**src/rtl/g729_acorr_pkg.sv**
```systemverilog
// Shared constants and FSM encoding for the autocorrelation stage.
package g729_acorr_pkg;

  localparam int L_WINDOW = 240;
  localparam int M        = 10;
  localparam int XADDR_W  = 8;
  localparam int RADDR_W  = 4;

  localparam logic [31:0] MAX_32 = 32'h7FFF_FFFF;
  localparam logic [31:0] MIN_32 = 32'h8000_0000;

  localparam logic [3:0] SHIFT_STEP = 4'd2;
  localparam logic [3:0] SHIFT_MAX  = 4'd14;

  typedef enum logic [2:0] {
    ST_IDLE,
    ST_INIT,
    ST_RUN,
    ST_DRAIN,
    ST_WRITE,
    ST_FIN
  } acorr_state_t;

endpackage

```
**src/rtl/autocorr_mac_if.sv**
```systemverilog
// Control, sample-memory and result-memory signals of the autocorrelation engine.
// shiftOut exists only when ACORR_OVF_RETRY_EN is defined.
interface autocorr_mac_if;
  import g729_acorr_pkg::*;

  logic               start;
  logic [XADDR_W-1:0] xAddrA;
  logic [XADDR_W-1:0] xAddrB;
  logic [15:0]        xInA;
  logic [15:0]        xInB;
  logic [31:0]        outData;
  logic [RADDR_W-1:0] outAddr;
  logic               outWrite;
  logic               busy;
  logic               done;
  logic               ovf;
`ifdef ACORR_OVF_RETRY_EN
  logic [3:0]         shiftOut;

  modport slave (
    input  start, xInA, xInB,
    output xAddrA, xAddrB, outData, outAddr, outWrite, busy, done, ovf, shiftOut
  );
  modport master (
    output start, xInA, xInB,
    input  xAddrA, xAddrB, outData, outAddr, outWrite, busy, done, ovf, shiftOut
  );
`else
  modport slave (
    input  start, xInA, xInB,
    output xAddrA, xAddrB, outData, outAddr, outWrite, busy, done, ovf
  );
  modport master (
    output start, xInA, xInB,
    input  xAddrA, xAddrB, outData, outAddr, outWrite, busy, done, ovf
  );
`endif
endinterface

```
**src/rtl/autocorr_mac_l_mac_sat.sv**
```systemverilog
// L_mac building block: registered saturating 2*a*b product and a saturating
// 32-bit add of that product onto an external accumulator.
module l_mac_sat
  import g729_acorr_pkg::*;
(
  input  logic        clock,
  input  logic        reset,
  input  logic        mul_en_i,
  input  logic [15:0] a_i,
  input  logic [15:0] b_i,
  input  logic [31:0] acc_i,
  output logic        prod_sat_o,
  output logic [31:0] sum_o,
  output logic        sum_sat_o
);

  logic signed [31:0] raw;
  logic [31:0]        prod_q, prod_d;
  logic               prod_sat_q, prod_sat_d;
  logic [32:0]        wide;

  assign raw = 32'($signed(a_i)) * 32'($signed(b_i));

  // Only -1.0 * -1.0 overflows when doubled.
  always_comb begin
    prod_d     = {raw[30:0], 1'b0};
    prod_sat_d = 1'b0;
    if (raw == 32'sh4000_0000) begin
      prod_d     = MAX_32;
      prod_sat_d = 1'b1;
    end
  end

  always_ff @(posedge clock or negedge reset) begin
    if (!reset) begin
      prod_q     <= '0;
      prod_sat_q <= 1'b0;
    end else if (mul_en_i) begin
      prod_q     <= prod_d;
      prod_sat_q <= prod_sat_d;
    end
  end

  assign wide       = {acc_i[31], acc_i} + {prod_q[31], prod_q};
  assign sum_sat_o  = wide[32] ^ wide[31];
  assign sum_o      = sum_sat_o ? (wide[32] ? MIN_32 : MAX_32) : wide[31:0];
  assign prod_sat_o = prod_sat_q;

endmodule

```
**src/rtl/autocorr_mac.sv**
```systemverilog
// Autocorrelation engine: computes r[0..M] over the windowed buffer with L_mac arithmetic.
// Defining ACORR_OVF_RETRY_EN rescales the samples and reruns when r[0] saturates.
module autocorr_mac
  import g729_acorr_pkg::*;
(
  input  logic          clock,
  input  logic          reset,
  autocorr_mac_if.slave bus
);

  acorr_state_t       state_q, state_d;
  logic [XADDR_W-1:0] i_q, i_d;
  logic [RADDR_W-1:0] k_q, k_d;
  logic [1:0]         drain_q, drain_d;
  logic [31:0]        acc_q, acc_d;
  logic [31:0]        out_data_q, out_data_d;
  logic               ovf_q, ovf_d;
  logic               data_vld_q, prod_vld_q;
  logic [15:0]        op_a, op_b;
  logic [31:0]        sum;
  logic               prod_sat, sum_sat;

`ifdef ACORR_OVF_RETRY_EN
  logic [3:0] shift_q, shift_d;
  assign op_a         = $signed(bus.xInA) >>> shift_q;
  assign op_b         = $signed(bus.xInB) >>> shift_q;
  assign bus.shiftOut = shift_q;
`else
  assign op_a = bus.xInA;
  assign op_b = bus.xInB;
`endif

  l_mac_sat u_mac (
    .clock      (clock),
    .reset      (reset),
    .mul_en_i   (data_vld_q),
    .a_i        (op_a),
    .b_i        (op_b),
    .acc_i      (acc_q),
    .prod_sat_o (prod_sat),
    .sum_o      (sum),
    .sum_sat_o  (sum_sat)
  );

  always_comb begin
    state_d    = state_q;
    i_d        = i_q;
    k_d        = k_q;
    acc_d      = acc_q;
    ovf_d      = ovf_q;
    drain_d    = drain_q;
    out_data_d = out_data_q;
`ifdef ACORR_OVF_RETRY_EN
    shift_d    = shift_q;
`endif
    if (prod_vld_q) begin
      acc_d = sum;
      if (prod_sat || sum_sat) ovf_d = 1'b1;
    end
    case (state_q)
      ST_IDLE: begin
        if (bus.start) begin
          state_d = ST_INIT;
          ovf_d   = 1'b0;
`ifdef ACORR_OVF_RETRY_EN
          shift_d = '0;
`endif
        end
      end
      ST_INIT: begin
        k_d     = '0;
        i_d     = '0;
        acc_d   = 32'd1;
        state_d = ST_RUN;
      end
      ST_RUN: begin
        if (i_q == XADDR_W'(L_WINDOW - 1)) begin
          drain_d = '0;
          state_d = ST_DRAIN;
        end else begin
          i_d = i_q + XADDR_W'(1);
        end
      end
      ST_DRAIN: begin
        if (drain_q == 2'd2) begin
          state_d = ST_WRITE;
`ifdef ACORR_OVF_RETRY_EN
          // A saturated r[0] discards the pass and restarts with smaller operands.
          if (k_q == '0 && ovf_q && shift_q < SHIFT_MAX) begin
            shift_d = shift_q + SHIFT_STEP;
            ovf_d   = 1'b0;
            state_d = ST_INIT;
          end
`endif
        end else begin
          drain_d = drain_q + 2'd1;
        end
      end
      ST_WRITE: begin
        out_data_d = acc_q;
        if (k_q < RADDR_W'(M)) begin
          k_d     = k_q + RADDR_W'(1);
          i_d     = XADDR_W'(k_q) + XADDR_W'(1);
          acc_d   = '0;
          state_d = ST_RUN;
        end else begin
          state_d = ST_FIN;
        end
      end
      ST_FIN:  state_d = ST_IDLE;
      default: state_d = ST_IDLE;
    endcase
  end

  always_ff @(posedge clock or negedge reset) begin
    if (!reset) begin
      state_q    <= ST_IDLE;
      i_q        <= '0;
      k_q        <= '0;
      drain_q    <= '0;
      acc_q      <= '0;
      out_data_q <= '0;
      ovf_q      <= 1'b0;
      data_vld_q <= 1'b0;
      prod_vld_q <= 1'b0;
`ifdef ACORR_OVF_RETRY_EN
      shift_q    <= '0;
`endif
    end else begin
      state_q    <= state_d;
      i_q        <= i_d;
      k_q        <= k_d;
      drain_q    <= drain_d;
      acc_q      <= acc_d;
      out_data_q <= out_data_d;
      ovf_q      <= ovf_d;
      data_vld_q <= (state_q == ST_RUN);
      prod_vld_q <= data_vld_q;
`ifdef ACORR_OVF_RETRY_EN
      shift_q    <= shift_d;
`endif
    end
  end

  assign bus.xAddrA   = i_q;
  assign bus.xAddrB   = i_q - XADDR_W'(k_q);
  assign bus.outAddr  = k_q;
  assign bus.outWrite = (state_q == ST_WRITE);
  assign bus.outData  = (state_q == ST_WRITE) ? acc_q : out_data_q;
  assign bus.busy     = (state_q != ST_IDLE) && (state_q != ST_FIN);
  assign bus.done     = (state_q == ST_FIN);
  assign bus.ovf      = ovf_q;

endmodule
```
**src/flat_wrapper.sv**
```systemverilog
// flat-port wrapper written by rule: the top's interface ports become plain ports
module autocorr_mac_flat import g729_acorr_pkg::*;
  (clock, reset, bus_start, bus_xInA, bus_xInB, bus_xAddrA, bus_xAddrB, bus_outData, bus_outAddr, bus_outWrite, bus_busy, bus_done, bus_ovf);
  autocorr_mac_if bus_i ();
  input  logic clock;
  input  logic reset;
  input wire logic [$bits(bus_i.start)-1:0] bus_start;
  input wire logic [$bits(bus_i.xInA)-1:0] bus_xInA;
  input wire logic [$bits(bus_i.xInB)-1:0] bus_xInB;
  output wire logic [$bits(bus_i.xAddrA)-1:0] bus_xAddrA;
  output wire logic [$bits(bus_i.xAddrB)-1:0] bus_xAddrB;
  output wire logic [$bits(bus_i.outData)-1:0] bus_outData;
  output wire logic [$bits(bus_i.outAddr)-1:0] bus_outAddr;
  output wire logic [$bits(bus_i.outWrite)-1:0] bus_outWrite;
  output wire logic [$bits(bus_i.busy)-1:0] bus_busy;
  output wire logic [$bits(bus_i.done)-1:0] bus_done;
  output wire logic [$bits(bus_i.ovf)-1:0] bus_ovf;
  assign bus_i.start = bus_start;
  assign bus_i.xInA = bus_xInA;
  assign bus_i.xInB = bus_xInB;
  assign bus_xAddrA = bus_i.xAddrA;
  assign bus_xAddrB = bus_i.xAddrB;
  assign bus_outData = bus_i.outData;
  assign bus_outAddr = bus_i.outAddr;
  assign bus_outWrite = bus_i.outWrite;
  assign bus_busy = bus_i.busy;
  assign bus_done = bus_i.done;
  assign bus_ovf = bus_i.ovf;
  autocorr_mac u_core (.clock(clock), .reset(reset), .bus(bus_i));
endmodule
```
**config.mk**
```make
export PLATFORM = ihp-sg13g2
export DESIGN_NAME = autocorr_mac_flat
export DESIGN_NICKNAME = d
export VERILOG_FILES = /design/src/rtl/g729_acorr_pkg.sv /design/src/rtl/autocorr_mac_if.sv /design/src/rtl/autocorr_mac_l_mac_sat.sv /design/src/rtl/autocorr_mac.sv /design/src/flat_wrapper.sv
export SDC_FILE = /design/constraint.sdc
export NUM_CORES = 1
export LEC_CHECK = 0
export BUFFER_PORTS_ARGS = -buffer_cell sg13g2_buf_2
export CAP_MARGIN = 20
export CORE_ASPECT_RATIO = 0.5
export CORE_UTILIZATION = 58
export CTS_BUF_LIST = sg13g2_buf_16
export DETAILED_ROUTE_END_ITERATION = 16
export PLACE_DENSITY = 0.76
export SYNTH_ARGS = -nofsm -noshare
export SYNTH_HDL_FRONTEND = slang
export SYNTH_SLANG_ARGS = --single-unit
```
**constraint.sdc**
```tcl
create_clock -name clock -period 6.9 [get_ports clock]
set_clock_uncertainty 0.2 [all_clocks]
set_input_delay 2.07 -clock clock [delete_from_list [all_inputs] [get_ports clock]]
set_output_delay 2.07 -clock clock [all_outputs]
set_load 0.02 [all_outputs]
```
== Word level (Yosys, flattened, before mapping) ==
Cells that the tools add are included.

* Input bits: 35
* Output and inout port bits: 56
* Register bits after elaboration: 117
* Word-level logic and storage cells: 71

* Order comparisons: 1
* Eq/ne operators: 15
* Bitwise operators: 1
* Add/subtract/negate cells: 6
* Multiplexer cells: 25
* Reduce and logical (&&, ||, !) cells: 11
* Multipliers: 1

{| class="wikitable"
|+ Operator list
! cell !! number
|-
| $mux W32 || 6
|-
| $pmux W32 S2 || 1
|-
| $add A32 B32 Y33 || 1
|-
| $eq A32 B32 Y1 const B || 1
|-
| $mul A16 B16 Y32 || 1
|-
| $pmux W8 S3 || 1
|-
| $mux W8 || 2
|-
| $pmux W3 S5 || 1
|-
| $mux W3 || 4
|-
| $reduce_and A3 Y1 || 3
|-
| $add A8 B1 Y8 const B || 1
|-
| $eq A8 B8 Y1 const B || 1
|-
| $pmux W4 S2 || 1
|-
| $sub A8 B4 Y8 || 1
|-
| $eq A3 B2 Y1 const B || 2
|-
| $eq A3 B3 Y1 const B || 2
|-
| $ne A2 B1 Y1 const B || 3
|-
| $ne A2 B2 Y1 const B || 3
|-
| $reduce_bool A3 Y1 || 2
|-
| $add A4 B1 Y5 const B || 1
|-
| $mux W1 || 5
|-
| $add A4 B1 Y4 const B || 1
|-
| $lt A4 B4 Y1 const B || 1
|-
| $mux W2 || 2
|-
| 12 further kinds || 13
|}

== Logic depth before layout (Yosys ltp) ==
Gate-level depths: netlist (run 1).

* Depth in word-level cells: 7
* Gate-level depth with buffers: 35
* Depth with buffers taken out: 26

== By module ==
Synthesis (run 1) repeated with hierarchy kept, for this count alone.

* Cells, all modules: 3362
* Area total of the unflattened synthesis: 39048.5 µm²

{| class="wikitable"
|+ Modules (own cells, without submodules)
! module !! instances !! cells an instance !! area each (µm²)
|-
| l_mac_sat || 1 || 2985 || 31889.0
|-
| autocorr_mac || 1 || 377 || 7159.5
|}

== Worst setup path before layout (run 1) ==
OpenSTA, ideal clock, no wires.

* Path kind: input port to flip-flop
* Start point: input bus_xInB[4]
* End point: register u_core.u_mac.prod_q[0]
* Setup time: 0.119 ns
* Path buffers: 8
* Setup slack: 1.119 ns
* Stages: 32
* Data arrival time: 5.462 ns
* Data required time: 6.581 ns
* Path through: buf_8 > buf_16 > buf_8 > buf_8 > a22oi_1 > o21ai_1 > xnor2_1 > xnor2_1 > o21ai_1 > buf_4 > nand3_1 > a21o_1 > a221oi_1 > and4_1 > or3_1 > a22oi_1 > buf_2 > nand2b_1 > or4_1 > a21oi_2 > nor3_2 > o21ai_1 > a21oi_2 > o21ai_1 > buf_4 > a21oi_2 > nand2b_2 > and3_1 > o21ai_1 > a21oi_2 > buf_8 > a21o_1

* Word-level cells in the longest chain between the ends: 3

{| class="wikitable"
|+ RTL lines
! element !! line !! RTL
|-
| start: declaration || flat_wrapper.sv:9 || <nowiki>input wire logic [$bits(bus_i.xInB)-1:0] bus_xInB;</nowiki>
|-
| $mul A16 B16 Y32 || autocorr_mac_l_mac_sat.sv:22 || <nowiki>assign raw = 32'($signed(a_i)) * 32'($signed(b_i));</nowiki>
|-
| $eq A32 B32 Y1 || autocorr_mac_l_mac_sat.sv:28 || <nowiki>if (raw == 32'sh4000_0000) begin</nowiki>
|-
| $mux W32 || autocorr_mac_l_mac_sat.sv:28 ||
|-
| end signal: assignment || autocorr_mac_l_mac_sat.sv:39 || <nowiki>prod_q <= prod_d;</nowiki>
|-
| end: declaration || autocorr_mac_l_mac_sat.sv:18 || <nowiki>logic [31:0] prod_q, prod_d;</nowiki>
|}

No other way between the ends.
A chain may end at the register's enable or synchronous reset.

== Worst setup path in the final report (run 1) ==
* Start point: input bus_xInB[1]
* End point: register u_core.u_mac.prod_q[11]

* Word-level cells in the longest chain between the ends: 3

{| class="wikitable"
|+ RTL lines
! element !! line
|-
| $mul A16 B16 Y32 * || autocorr_mac_l_mac_sat.sv:22
|-
| $eq A32 B32 Y1 || autocorr_mac_l_mac_sat.sv:28
|-
| $mux W32 * || autocorr_mac_l_mac_sat.sv:28
|}

Mark *: on every way between the ends. The rest lies on a longest branch, timed or not.

==> summary.txt, run 1 <==
Synthesis
  • FF+latch count, synth: 116
  • Ranking of synthesized cells by area: xnor2_1 (17%), dfrbpq_1 (15%), o21ai_1 (9.3%)
  • Post-Syn Nets: 3,293
  • YS warnings: 1
  • Ys flop type: dfrbpq_1
  • Count leader, synth: nand2_1
  • Synth top cells by count: nand2_1 (483), xnor2_1 (438), o21ai_1 (392), nor2_1 (259), a21oi_1 (221)
  • Post-synthesis sequential area ratio: 0.1482
  • Post-synth top area share: 0.1658
  • Unique masters post-synth: 36
  • Cell area after synthesis: ~38,000 um^2
  • Synth area leader: xnor2_1
  • Syn Area/Cell: approximately 12 um^2
  • Gate Count Post-Synth: around 3,300

Placed design
  • Placed cell area: 36,650 um^2
  • Post-DP HPWL: about 61 mm
  • Final RePlAce weighted congestion: about 0.52
  • Buffers on Ports: 90

Power
  • Design Power: roughly 9 mW
  • Cell Pwr Density: 231.3 nW/um^2
  • P_leak: approximately 1800 nW
  • Worst VDD drop: a little over 10,000 uV

Drt
  • Metal3 wire len: around 38 mm
  • DRC: 0
  • ANT nets after route: 0
  • Vias/cell: 6.205
  • DR pass1 iterations: 4
  • WL Metal2: 34.55 mm
  • DR WL Metal4: between 2 and 2.5 mm
  • WL final: 74.73 mm
  • Avg WL per Cell: around 22 um
  • Via Count: 20,640
  • Detailed Route Iter0 Violations: around 1,100

Global route
  • Antenna violations before repair: 0
  • Tot GR Track Use: 0.1086
  • Largest net degree at the start of global routing: 17
  • GR Overflow Total: 0
  • Vias in the first global route: roughly 20,000
  • First-pass GRT wire length: roughly 120 mm

Finish
  • Fraction of layout instances using a drive strength above 1: 0.05743
  • # diodes: 0
  • Final Instance Area: 38,940 um^2
  • Sequential cell area: approximately 5700 um^2
  • Layout net count: 3,351
  • Fillcell total: about 3,700
  • Multi-input gate area: 27,790 um^2
  • Layout area overhead: 1.509%

Worst setup path
  • Buf/Inv on CP: 3
  • CP max stage delay: around 0.35 ns
  • Worst Path Arrival: 6.40 ns
  • CP Class: in2reg
  • Critical Path Most Common Cell: o21ai_1
  • CP max FO: 8
  • Crit end category: flop
  • Reg2reg end: u_core.acc_q[12]
  • Slowest stage cell, crit path: o21ai_1
  • Worst reg2reg path depth: 29
  • FF-to-FF Start: u_core.u_mac.prod_q[0]
  • Crit-path leading delay family: compound AO/OA/AOI/OAI gates
  • Reg2Reg Setup Slack: 2.51 ns
  • Crit path launch type: input port
  • Worst EP required: between 6 and 7 ns

Worst hold path
  • Hold Path Class: reg2reg
  • Hold path depth: 2
  • Worst hold start: u_core.out_data_q[10]
  • Worst Hold Path EP: u_core.out_data_q[10]

Timing
  • Period utilization: 0.9329
  • Max Slew Vio Count: 0
  • FMAX: between 0.15 and 0.2 GHz
  • Min cycle time layout: 6.437 ns
  • Measured slew at the worst slew-check pin: around 0.49 ns
  • Hold Fails Final Rpt: 0
  • Relative slew slack: 0.8063
  • Unrepaired setup endpoints after global routing: false
  • Setup Total Neg Slack: 0 ns
  • Max-fanout violation count: 1
  • Final setup vio count: 0

Floorplanning
  • Die extent in y: 216.8 um
  • Core Area: 64,550 um^2
  • Initial core utilization: 0.5942
  • Die ar.: ~86,000 um^2
  • Cell Rows: 47
  • Die X: roughly 400 um
  • # IOs: slightly above 90
  • TAP cells: 0

Status
  • Failing checks: fanout limit
  • Status: finished, violations left

Clock network
  • Root Driver: buf_16
  • CTS sink cnt: between 100 and 150
  • Post-cts gate resize count: 0
  • Htree depth: 5
  • TritonCTS Buffers: 49
  • Clock slew seen by the registers of the worst setup and hold paths: approximately 0.020 ns
  • Worst-skew pair later-pin latency: around 0.28 ns
  • Postcts setup bufs: 0
  • CTS max path bufs: 3
  • Cts hold-fix bufs: 0
  • CTS tree: done

Run
  • Max-cap viol count: 0
==> registers in the layout (all words and copies together) (netlist names) <==
| signal | flops |
|---|---|
| u_core.bus.xAddrA | 8 |
| u_core.data_vld_q | 1 |
| u_core.out_data_q | 32 |
| u_core.prod_vld_q | 1 |
| u_core.u_mac.prod_q | 32 |
| u_core.bus.outAddr | 4 |
| u_core.state_q | 3 |
| u_core.acc_q | 32 |
| u_core.bus.ovf | 1 |
| u_core.drain_q | 2 |
==> how the worst max path moves through the flow <==
stage,startpoint,endpoint,slack (ns),cells after the start
after detailed placement,bus_xInA[9],u_core.u_mac.prod_q[9],0.26,29
after global placement,bus_xInA[9],u_core.u_mac.prod_q[9],0.36,29
final,bus_xInB[1],u_core.u_mac.prod_q[11],0.46,28
after CTS,bus_xInA[9],u_core.u_mac.prod_q[0],0.55,29
after floorplan,bus_xInB[4],u_core.u_mac.prod_q[0],1.12,32
after global routing,bus_xInA[9],u_core.u_mac.prod_q[11],0.12,29
==> worst min-delay path, cell delays in order, from the launching register on <==
cell	delay (ns)
dfrbpq_1	0.16
nand2_1	0.03
o21ai_1	0.05
==> metrics by stage <==
stage | hold WS [ns] | utilization | instances | worst slack (ns)
3_3_place_gp | 0.08027 | 0.5677 | 3265 | 0.3561
3_5_place_dp | 0.08326 | 0.5677 | 3265 | 0.2625
5_1_grt | 0.1072 | 0.6032 | 3326 | 0.1189
6_report | 0.08757 | 0.6032 | 3326 | 0.4628
4_1_cts | 0.08855 | 0.6032 | 3326 | 0.5525
2_1_floorplan | -0.008934 | - | 3258 | 1.119
==> cells in the final DEF, fill, tap and decap left out, types with 38 or more instances in the layout <==
cell	synthesis	final
buf_16	16	49
a22oi_1	71	71
nand2_1	483	483
a21oi_1	221	221
buf_1	188	233
or2_1	63	63
dfrbpq_1	116	116
a21o_1	76	76
xor2_1	143	143
xnor2_1	438	438
nand4_1	49	49
and2_1	72	72
nand2b_1	127	127
nor2b_1	54	54
nor3_1	53	53
nor2_1	259	259
nand3_1	62	62
o21ai_1	392	392
inv_1	88	100
buf_2	36	108
mux2_1	38	38
==> where the power goes <==
part           total, mW  internal, mW  switching, mW
logic               6.08          2.73           3.35
registers           1.57          1.39          0.177
clock network       1.36          1.03          0.326
==> cell families after synthesis <==
kind of cell              after synthesis  share of synthesized area
muxes                                  38                    0.01798
and+or+nand+nor                      1297                     0.2808
DFF                                   116                     0.1482
buffers and inverters                 425                     0.1274
AOI/OAI and AO/OA                     801                     0.2058
xor gates and xnor gates              581                     0.2199
==> layout make-up <==
class,count,share of cell area
Multi-Input combinational cell,2717,0.7137
Timing Repair Buffer,342,0.06897
Clock inverter,12,0.001678
Inverter,90,0.01267
Clock buffer,49,0.05708
Sequential cell,116,0.1459
==> metal layers <==
layer | vias up | track usage | part of all wire
Metal1 | 10910 | - | -
Metal2 | 9268 | 0.2322 | 0.46
Metal3 | 447 | 0.2025 | 0.51
Metal4 | 12 | 0.001314 | 0.028
Metal5 | - | 0 | 0.00056
(Power assumes the default switching activity.)
==> run 2: changes to the inputs <==
- PLACE_DENSITY: 0.76 -> 0.75
- SLEW_MARGIN: default -> 20
- clock period: 6.9 -> 6.85 ns (I/O delays scaled with it)
==> summary.txt, run 2 (synthesized netlist as in run 1, its figures left out) <==
Drt
  • DR pass1 iterations: 5
  • DRC: 0
  • Metal3 wire len: 38.07 mm
  • ANT nets after route: 0
  • Vias/cell: 6.240
  • Via Count: 20,740
  • Detailed Route Iter0 Violations: ~1,100
  • DR WL Metal4: approximately 2.6 mm
  • WL Metal2: about 34 mm
  • WL final: 74.95 mm
  • Avg WL per Cell: between 20 and 25 um

Worst setup path
  • Slowest stage cell, crit path: o21ai_1
  • Crit path launch type: input port
  • Critical Path Start: bus_xInB[5]
  • Critical Path Most Common Cell: xnor2_1
  • FF-to-FF Start: u_core.u_mac.prod_q[0]
  • CP Class: in2reg
  • CP max FO: 8
  • CP max stage delay: between 0.2 and 0.25 ns
  • Worst EP required: 6.81 ns
  • Crit end category: flop
  • Worst Path Arrival: around 6.4 ns

Finish
  • Most frequent cells in the layout: nand2_1 (483), xnor2_1 (438), o21ai_1 (392)
  • # diodes: 0
  • Commonest non-fill, non-tap cell in the layout: nand2_1
  • Cell Count, Final, Fillers Out: 3,324
  • Util after Layout: 0.6029
  • Top flop regs: u_core.acc_q (32), u_core.out_data_q (32), u_core.u_mac.prod_q (32)
  • Layout area overhead: 1.466%
  • Layout net count: between 3,000 and 4,000
  • Fraction of layout instances using a drive strength above 1: 0.05716

Global route
  • GR Overflow Total: 0
  • Vias in the first global route: between 20,000 and 25,000
  • First-pass GRT wire length: 119.7 mm
  • Antenna violations before repair: 0
  • Tot GR Track Use: 0.1091
  • Largest net degree at the start of global routing: 17

Clock network
  • Root Driver: buf_16
  • Post-cts gate resize count: 0
  • CTS max path bufs: 3
  • CTS sink cnt: between 100 and 150
  • Clock slew seen by the registers of the worst setup and hold paths: around 0.020 ns
  • Cts hold-fix bufs: 0
  • Worst-skew pair later-pin latency: ~0.28 ns
  • TritonCTS Buffers: slightly below 50
  • CTS tree: done
  • Postcts setup bufs: 0
  • Htree depth: 5

Timing
  • Final setup vio count: 0
  • FMAX: 0.1559 GHz
  • Unrepaired setup endpoints after global routing: false
  • Min cycle time layout: 6.415 ns
  • Hold Fails Final Rpt: 0
  • Relative slew slack: 0.7816
  • Setup Total Neg Slack: 0 ns
  • Max-fanout violation count: 1
  • Period utilization: 0.9364
  • Measured slew at the worst slew-check pin: 0.5476 ns
  • Max Slew Vio Count: 0

Status
  • Failing checks: fanout limit
  • Status: finished, violations left

Power
  • Design Power: around 9.1 mW
  • Worst VDD drop: approximately 15,000 uV
  • P_leak: between 1500 and 2000 nW
  • Cell Pwr Density: approximately 230 nW/um^2

Floorplanning
  • Core Area: 64,550 um^2
  • Die ar.: between 80,000 and 90,000 um^2
  • Initial core utilization: 0.5942
  • # IOs: approximately 90
  • Cell Rows: 47
  • Die X: 398.7 um
  • Die extent in y: ~220 um
  • TAP cells: 0

Placed design
  • Buffers on Ports: 90
  • Placed instance count: approximately 3,300
  • Final RePlAce weighted congestion: 0.5141
  • Post-DP HPWL: roughly 62 mm

Worst hold path
  • Hold Path Class: reg2reg
  • Worst hold start: u_core.out_data_q[30]

Run
  • Max-cap viol count: 0
run 2: stage by stage:
| stage | cell area, um^2 | setup slack [ns] | hold WS (ns) |
|---|---|---|---|
| floorplan | 38360 | 1.084 | -0.008934 |
| global placement | 36630 | 0.3652 | 0.08192 |
| detailed placement | 36630 | 0.2093 | 0.08771 |
| CTS | 38920 | 0.4982 | 0.09640 |
| global route | 38920 | 0.03157 | 0.1132 |
| finish | 38920 | 0.4355 | 0.09513 |
run 2: report_power, final:
part / switching [mW] / total, mW / internal, mW
clock: 0.327 / 1.37 / 1.04
combinational: 3.42 / 6.17 / 2.75
sequential: 0.175 / 1.58 / 1.40
total: 3.93 / 9.12 / 5.19
run 2: layout make-up:
class                   count  area, um^2
inverters                  90       493.5
multi-input cells        2717       27790
fillers                  3656       25630
clock inverters            12       65.32
flip-flops and latches    116        5683
clock buffers              49        2223
repair buffers            340        2669
run 2: worst max-delay path: cells and delay by family:
family	cells	cell delay [ns]
buffers and inverters	4	0.62
AOI/OAI and AO/OA	10	1.39
and+or+nand+nor	8	0.97
xor gates and xnor gates	8	1.31
run 2: path summary, 6_finish.rpt:
check / end / slack (ns) / depth (start not counted)
setup / recovery: u_core.u_mac.prod_q[11] / 0.44 / 30
hold / removal: u_core.out_data_q[30] / 0.1 / 2
setup reg to reg: u_core.acc_q[13] / 2.41 / 29
hold reg to reg: u_core.out_data_q[30] / 0.1 / 2
max in group asynchronous: u_core.out_data_q[4] / 3.65 / 5
min in group asynchronous: u_core.out_data_q[17] / 1.83 / 1
run 2: layer usage:
metal	global-route usage	share of wire	vias up
Metal1	-	-	10910
Metal2	0.2326	0.45	9272
Metal3	0.2039	0.51	539
Metal4	0.0002919	0.035	22
Metal5	0.0009014	0.0041	-
==> run 3: changes to the inputs <==
- BUFFER_PORTS_ARGS: -buffer_cell sg13g2_buf_2 -> default
- DONT_BUFFER_PORTS: default -> 1
- PLACE_DENSITY: 0.75 -> 0.73
==> summary.txt, run 3 (synthesized netlist as in run 1, its figures left out) <==
Status
  • Status: finished, violations left
  • Failing checks: fanout limit

Global route
  • Vias in the first global route: around 19,000
  • Antenna violations before repair: 0
  • GR Overflow Total: 0
  • Largest net degree at the start of global routing: between 100 and 150
  • First-pass GRT wire length: around 120 mm
  • Tot GR Track Use: 0.1111

Clock network
  • Clock slew seen by the registers of the worst setup and hold paths: about 0.02 ns
  • TritonCTS Buffers: 49
  • CTS max path bufs: 3
  • Postcts setup bufs: 0
  • Post-cts gate resize count: 0
  • Cts hold-fix bufs: 0
  • Htree depth: 5
  • Worst-skew pair later-pin latency: about 0.29 ns
  • Root Driver: buf_16
  • CTS sink cnt: 116
  • CTS tree: done

Floorplanning
  • Die ar.: 86,450 um^2
  • Initial core utilization: 0.5942
  • # IOs: 91
  • Core Area: 64,550 um^2
  • TAP cells: 0
  • Cell Rows: 47
  • Die extent in y: 216.8 um
  • Die X: around 400 um

Placed design
  • Post-DP HPWL: approximately 58 mm
  • Final RePlAce weighted congestion: a little under 0.5
  • Placed instance count: around 3,000
  • Buffers on Ports: 0
  • Placed cell area: around 34,000 um^2

Finish
  • Sequential cell area: approximately 5700 um^2
  • Cell Count, Final, Fillers Out: ~3,000
  • Commonest non-fill, non-tap cell in the layout: nand2_1
  • Layout net count: 3,082
  • Layout area overhead: -4.106%
  • # diodes: 0
  • Multi-input gate area: 27,790 um^2
  • Most frequent cells in the layout: nand2_1 (483), xnor2_1 (438), o21ai_1 (392)
  • Top flop regs: u_core.acc_q (32), u_core.out_data_q (32), u_core.u_mac.prod_q (32)
  • Fraction of layout instances using a drive strength above 1: 0.02715
  • Final Instance Area: 36,780 um^2
  • Fillcell total: roughly 3,800

Worst setup path
  • CP Class: in2reg
  • Worst reg2reg path depth: 28
  • Crit end category: flop
  • Crit path launch type: input port
  • Worst Path Arrival: 6.07 ns
  • CP max FO: 40
  • Worst EP required: 6.81 ns
  • Reg2Reg Setup Slack: around 2.5 ns

Drt
  • Detailed Route Iter0 Violations: between 1,000 and 1,500
  • DR pass1 iterations: 5
  • Via Count: 19,690
  • WL final: 75.94 mm
  • ANT nets after route: 0
  • DRC: 0
  • Avg WL per Cell: about 25 um
  • Vias/cell: ~6.4

Timing
  • Hold Fails Final Rpt: 0
  • Unrepaired setup endpoints after global routing: false
  • Period utilization: 0.8928
  • FMAX: between 0.15 and 0.2 GHz
  • Hold Slack: a little under 0.1 ns
  • Min cycle time layout: around 6.1 ns
  • Measured slew at the worst slew-check pin: ~0.52 ns
  • Setup Total Neg Slack: 0 ns
  • Final setup vio count: 0
  • Max-fanout violation count: 1
  • Relative slew slack: 0.7917
  • Max Slew Vio Count: 0

Worst hold path
  • Hold Path Class: reg2reg
  • Hold path depth: 2

Run
  • Max-cap viol count: 0
-- run 3: worst paths after layout --
check | endpoint | from
min in group asynchronous | u_core.out_data_q[17] | reset
worst max register to register | u_core.acc_q[15] | u_core.u_mac.prod_q[0]
worst min register to register | u_core.acc_q[3] | u_core.acc_q[3]
max in group asynchronous | u_core.out_data_q[30] | reset
worst min-delay path | u_core.acc_q[3] | u_core.acc_q[3]
worst max-delay path | u_core.u_mac.prod_q[9] | bus_xInB[4]
-- run 3: cell type report --
type	instances	share of cell area
sequential	116	0.1545
multi-input combinational	2717	0.7554
inverter	90	0.01342
timing repair buffer	73	0.01445
clock buffer	49	0.06043
clock inverter	12	0.001776
-- run 3: through the flow --
step	worst slack [ns]	util
global route	0.2992	0.5698
CTS	0.7476	0.5698
finish	0.7342	0.5698
global placement	0.5889	0.5344
floorplan	1.084	-
detailed placement	0.4501	0.5344
-- run 3: metal layers --
metal | routed length (um) | GRT usage | share of wire | vias up
Metal2 | 33400 | 0.2231 | 0.44 | 8879
Metal5 | 340 | 0.001411 | 0.0045 | -
Metal4 | 2138 | 0.001606 | 0.028 | 24
Metal1 | - | - | - | 10340
Metal3 | 40060 | 0.2169 | 0.53 | 447
-- run 3: worst max-delay path: stages --
cell	delay, ns
nand2_1	0.09
and2_1	0.10
o21ai_1	0.17
xnor2_1	0.14
xnor2_1	0.15
xnor2_1	0.27
mux2_1	0.17
nand4_1	0.27
xnor2_1	0.19
xor2_1	0.13
xnor2_1	0.18
o21ai_1	0.12
a21o_1	0.12
a21o_1	0.19
o21ai_1	0.12
a21oi_2	0.11
nor3_2	0.07
o21ai_1	0.19
a21oi_2	0.11
o21ai_1	0.23
nand2b_2	0.17
nand3b_1	0.09
a21oi_1	0.09
o21ai_1	0.09
a21oi_2	0.16
buf_1	0.17
nand3b_1	0.10
Power of run 3 is left out: the tool's default activity adds up to more than one toggle a clock period on the data nets, which glitch-free logic cannot reach.
